[config.mk]
export PLATFORM = ihp-sg13g2
export DESIGN_NAME = hazard_scoreboard
export DESIGN_NICKNAME = d
export VERILOG_FILES = /design/src/rtl/hazard_scoreboard.sv
export SDC_FILE = /design/constraint.sdc
export NUM_CORES = 1
export LEC_CHECK = 0
export BUFFER_PORTS_ARGS = -buffer_cell sg13g2_buf_2
export CAP_MARGIN = 20
export CORE_MARGIN = 18
export CORE_UTILIZATION = 40
export DETAILED_ROUTE_END_ITERATION = 10
export GPL_TIMING_DRIVEN = 0
export PLACE_DENSITY_LB_ADDON = 0.2
export SLEW_MARGIN = 30
export SYNTH_ARGS = -nofsm -noshare
export SYNTH_HDL_FRONTEND = slang
export SYNTH_SLANG_ARGS = --single-unit
[constraint.sdc]
create_clock -name clk -period 1.11 [get_ports clk]
set_input_delay 0.111 -clock clk [delete_from_list [all_inputs] [get_ports clk]]
set_output_delay 0.111 -clock clk [all_outputs]
set_load 0.02 [all_outputs]
[src/rtl/hazard_scoreboard.sv]
// Pipeline hazard scoreboard: tracks in-flight destinations after ID, selects forwarding sources
// and raises a load-use stall. Optional stall statistics counter enabled by SCOREBOARD_STATS_EN.
module hazard_scoreboard #(
  parameter int DEPTH    = 3,
  parameter int NSRC     = 2,
  parameter int REG_AW   = 5,
  parameter int LOAD_RDY = 1,
  localparam int SELW    = $clog2(DEPTH + 1)
) (
  input  logic                   clk,
  input  logic                   reset,
  input  logic                   id_valid,
  input  logic [NSRC*REG_AW-1:0] id_src_addr,
  input  logic [NSRC-1:0]        id_src_used,
  input  logic [REG_AW-1:0]      id_dst_addr,
  input  logic                   id_dst_we,
  input  logic                   id_is_load,
  input  logic                   flush,
  input  logic                   kill_ex,
`ifdef SCOREBOARD_STATS_EN
  output logic [15:0]            stall_cnt,
`endif
  output logic                   stall,
  output logic [NSRC*SELW-1:0]   fwd_sel
);

  logic [DEPTH-1:0]             valid_q, valid_d;
  logic [DEPTH-1:0]             we_q, we_d;
  logic [DEPTH-1:0]             load_q, load_d;
  logic [DEPTH-1:0][REG_AW-1:0] dst_q, dst_d;
  logic [DEPTH-1:0]             vld_eff;
  logic                         hazard;
  logic                         issue;
  logic [REG_AW-1:0]            src;
  logic [SELW-1:0]              sel;
  logic                         ld_hit;

  // Scan oldest to youngest so the youngest matching stage overwrites the selection.
  always_comb begin
    vld_eff    = valid_q;
    vld_eff[0] = valid_q[0] & ~kill_ex;
    hazard     = 1'b0;
    fwd_sel    = '0;
    src        = '0;
    sel        = '0;
    ld_hit     = 1'b0;
    for (int j = 0; j < NSRC; j++) begin
      src    = id_src_addr[j*REG_AW +: REG_AW];
      sel    = '0;
      ld_hit = 1'b0;
      for (int i = DEPTH - 1; i >= 0; i--) begin
        if (id_src_used[j] && (src != '0) && vld_eff[i] && we_q[i] && (dst_q[i] == src)) begin
          sel    = SELW'(i + 1);
          ld_hit = load_q[i] && (i < LOAD_RDY);
        end
      end
      fwd_sel[j*SELW +: SELW] = sel;
      hazard = hazard | ld_hit;
    end
  end

  assign stall = id_valid & ~flush & hazard;
  assign issue = id_valid & ~stall & ~flush;

  always_comb begin
    valid_d    = '0;
    we_d       = '0;
    load_d     = '0;
    dst_d      = '0;
    valid_d[0] = issue;
    we_d[0]    = id_dst_we;
    dst_d[0]   = id_dst_addr;
    load_d[0]  = id_is_load;
    for (int i = 1; i < DEPTH; i++) begin
      valid_d[i] = vld_eff[i-1];
      we_d[i]    = we_q[i-1];
      dst_d[i]   = dst_q[i-1];
      load_d[i]  = load_q[i-1];
    end
  end

  always_ff @(posedge clk or posedge reset) begin
    if (reset) begin
      valid_q <= '0;
      we_q    <= '0;
      load_q  <= '0;
      dst_q   <= '0;
    end else begin
      valid_q <= valid_d;
      we_q    <= we_d;
      load_q  <= load_d;
      dst_q   <= dst_d;
    end
  end

`ifdef SCOREBOARD_STATS_EN
  logic [15:0] stall_cnt_q;

  always_ff @(posedge clk or posedge reset) begin
    if (reset) begin
      stall_cnt_q <= '0;
    end else if (stall && (stall_cnt_q != 16'hFFFF)) begin
      stall_cnt_q <= stall_cnt_q + 16'd1;
    end
  end

  assign stall_cnt = stall_cnt_q;
`endif

endmodule
After elaboration in Yosys (flattened, before gate mapping)
Index checks and enable logic that the tools add are counted.

Bitwise operators: 9. Reduce and logical (&&, ||, !) cells: 22. Multiplexer cells: 8. Equality and inequality tests: 6.

Operators with widths (number): $eq A5 B5 Y1 (6); $logic_and A1 B1 Y1 (20); $mux W2 (6); $reduce_bool A5 Y1 (2); $and A1 B1 Y1 (5); $not A1 Y1 (3); $mux W1 (2); $or A1 B1 Y1 (1).

Flip-flop bits (word level): 22. Output and inout port bits: 5.

Longest topological paths before layout
Depth in word-level cells: 11. Gate-level depth with buffers: 5. Gate-level depth less buffers: 5.

Worst setup path before layout
Ideal clock, no wire load.

Path kind: register -> output. Start point: reg dst_q (netlist bit dst_d[6]). End point: out stall. Arrival: 0.896 ns. Stages on the path, launching flop included: 6. Required time: 0.999 ns. Path slack: 0.103 ns. Path buffers: 0. Path through: dfrbpq_1 > xnor2_1 > nand4_1 > nor4_2 > o21ai_1 > nor3_1.

Longest elaborated chain between the ends: 5.

RTL lines: start, declared (RTL line 30) `logic [DEPTH-1:0][REG_AW-1:0] dst_q, dst_d;`; start signal, assigned (RTL line 92) `dst_q <= dst_d;`; $eq A5 B5 Y1 (RTL line 52) `if (id_src_used[j] && (src != '0) && vld_eff[i] && we_q[i] && (dst_q[i] == src)) begin`; $logic_and A1 B1 Y1 (RTL line 52); $mux W1 (RTL line 52); $or A1 B1 Y1 * (RTL line 58) `hazard = hazard | ld_hit;`; $and A1 B1 Y1 * (RTL line 62) `assign stall = id_valid & ~flush & hazard;`; end, declared (RTL line 23) `output logic stall,`.

Every way passes the cells marked *; elsewhere a longest branch is shown, timed or not.

Final worst setup path
Start point: reg dst_q (netlist bit dst_d[14]). End point: out fwd_sel[3].

Longest elaborated chain between the ends: 4.

RTL lines: $eq A5 B5 Y1 (RTL line 52); $logic_and A1 B1 Y1 (RTL line 52); $mux W2 (2 in a row) (RTL line 52); end, declared (RTL line 24) `output logic [NSRC*SELW-1:0] fwd_sel`.

No other way between the ends.

==> run_results.csv <==
group,metric,value,unit
run_status,status,"finished with violations",
run_status,violations,"negative setup slack",
worst_setup_path,critPathMaxStageDelay,0.29,ns
pwr,p_leak,134,nW
floorplan,num_rows,17,
worst_setup_path,crit_buf_inv,1,
worst_setup_path,cp_top_family,"simple AND/OR/NAND/NOR gates",
logic_synthesis,syn_area_per_cell,21.0,um2
sta,rsz0062_at_grt,"yes",
worst_setup_path,r2r_cells,7,
floorplan,core_area,4380,um2
logic_synthesis,synth_seq_cells,22,
sta,finalMaxSlewViolations,0,
floorplan,initial_core_util,0.431,
clock_network,htree_levels,2,
route,drt_wl_total,3630,um
sta,period_needed,1.34,ns
worst_setup_path,cp_cell_sequence,"xnor2_1 > nand4_1 > or4_2 > a21oi_1 > buf_2",
route,drc,0,
layout,layout.cell_area.non_filler,2450,um2
worst_setup_path,cp.arrival,1.22,ns
clock_network,root_buffer,"buf_2",
global_route,grt_max_degree,9,
layout,layout_commonest_cell,"buf_2",
floorplan,tap_cells,0,
hold_path,hold_path_depth,2,
global_route,grt_pass1_wl,5720,um
job,drv_cap,0,
place,place_hpwl,2770,um
global_route,grt_pass1_vias,861,
worst_setup_path,start_kind,"flip-flop",
place,portBuffers,28,
worst_setup_path,crit_fanout,3,
worst_setup_path,cp_num_cells,5,
clock_network,cts_num_sinks,22,
sta,hold_viol,0,
logic_synthesis,netlist_instances,90,
pwr,power,1.51,mW
floorplan,dieArea,11000,um2
global_route,grt_use_total,0.0513,
pwr,power_density,616,nW/um2
route,dr_total_vias,803,
layout,n_antenna_cell,0,
layout,final_cell_mix,"buf_2, xnor2_1, dfrbpq_1",
worst_setup_path,required,1.00,ns
logic_synthesis,synth_seq_area_share,0.571,
global_route,antenna_found_initial,0,
logic_synthesis,ys_types,19,
worst_setup_path,critPathKind,"reg2out",
clock_network,cts.clk_slew.worst_paths,0.06,ns
route,vias_per_cell,5.65,
clock_network,clkLatencyLatePin,0.20,ns
clock_network,cts_tree,"done",
layout,area_growth,29.7,%
route,routedWlPerCell,25.5,um
clock_network,cts.path.max_buffers,2,
layout,instances_no_fill,142,
floorplan,die_h,105,um
sta,worst_slack,-0.226,ns
sta,min_period_over_period,1.20,
sta,max_slew.worst_pin.slew,0.274,ns
worst_setup_path,cp-end-kind,"output port",
logic_synthesis,syn_area,1890,um2
sta,fanout_violations,0,
route,dr.pass1.iters,4,
global_route,grt_remaining_overflow,0,
clock_network,cts-buffers-inserted,5,
hold_path,hold_path.class,"in2reg",
place,gp_congestion,0.493,
sta,maxSlewHeadroom,0.891,
worst_setup_path,critical_path.slowest_cell,"or4_2",
sta,skew,0.00421,ns
place,post-place-cells,122,
floorplan,die_w,105,um
layout,drive_above_1_share,0.345,
layout,nets,166,
sta,clock.fmax,0.749,GHz
pwr,vdd_drop_max,3.49,mV
place,placed_cell_area,2170,um2
sta,finalSetupViolCount,6,
route,drt_iter0_drc,42,
logic_synthesis,syn_nets,114,
route,ant_nets,0,
logic_synthesis,yosys_warnings,1,
floorplan,pin_count,29,
## stage by stage
stage / TNS, ns / utilization / setup WS [ns] / hold WS (ns)
finish: -0.846 / 0.559 / -0.226 / 0.0248
global route: -1.49 / 0.559 / -0.366 / -0.00467
CTS: -1.04 / 0.552 / -0.214 / 0.0171
detailed placement: -0.285 / 0.496 / -0.113 / 0.195
global placement: -0.131 / 0.489 / -0.0646 / 0.195
floorplan: 0 / - / 0.103 / 0.143
## final cells by class
cell class | count | area, um2
inverters | 3 | 16.3
flip-flops and latches | 22 | 1090
clock buffers | 5 | 45.4
clock inverters | 2 | 10.9
repair buffers | 45 | 459
multi-input cells | 65 | 827
fillers | 247 | 1930
## repair_timing
item / CTS / global route
hold buffers: 7 / 0
setup buffers: 8 / 3
pin swaps: 8 / 10
hold endpoints to repair: 7 / 0
setup endpoints to repair: 5 / 6
gates resized for setup: 5 / 8
## state kept, by name (all words and copies together), names as in the netlist
name / count
load_q: 1
dst_d: 10
dst_q: 5
valid_q: 3
we_q: 3
## Yosys cell counts
master,number,share of area
o21ai_1,4,0.019
nor3_1,1,0.0048
dfrbpq_1,22,0.57
inv_1,3,0.0086
nor2b_1,1,0.0048
nor4_1,4,0.023
and2_1,1,0.0048
nand2b_1,6,0.029
or4_1,2,0.015
xor2_1,8,0.061
nand2_1,3,0.012
nand3_1,1,0.0048
or2_2,1,0.0058
xnor2_1,20,0.15
or4_2,1,0.0086
nand4_1,6,0.035
nor2_1,3,0.012
nor4_2,2,0.023
a21oi_1,1,0.0048
## logic make-up (layout without fill, tap and decap cells)
group,count (synthesis),after routing,share of synthesized area
xor gates and xnor gates,28,28,0.215
and+or+nand+nor,32,32,0.182
AOI/OAI and AO/OA,5,5,0.0240
buffers and inverters,3,55,0.00865
DFF,22,22,0.571
## where the power goes
part	total (mW)	switching (mW)	internal (mW)
Clock	0.258	0.162	0.0953
Sequential	1.10	0.0171	1.09
Combinational	0.149	0.0692	0.0795
Total	1.51	0.249	1.26
## per-layer routing
metal | vias up | track usage | routed length (um)
Metal1 | 429 | - | -
Metal3 | 11 | 0.0757 | 1550
Metal5 | - | 0 | 0
Metal4 | 0 | 0 | 57
Metal2 | 363 | 0.138 | 2020
## path summary, 6_finish.rpt
path / start / to / slack (ns)
worst max register to register: dst_d[6] / valid_q[0] / 0
worst min register to register: we_q[1] / we_q[2] / 0.21
max in group asynchronous: reset / dst_d[5] / 0.57
worst max-delay path: dst_d[14] / fwd_sel[3] / -0.23
min in group asynchronous: reset / we_q[2] / 0.25
worst min-delay path: kill_ex / valid_q[1] / 0.02
Power figures use the tool's default switching activity.
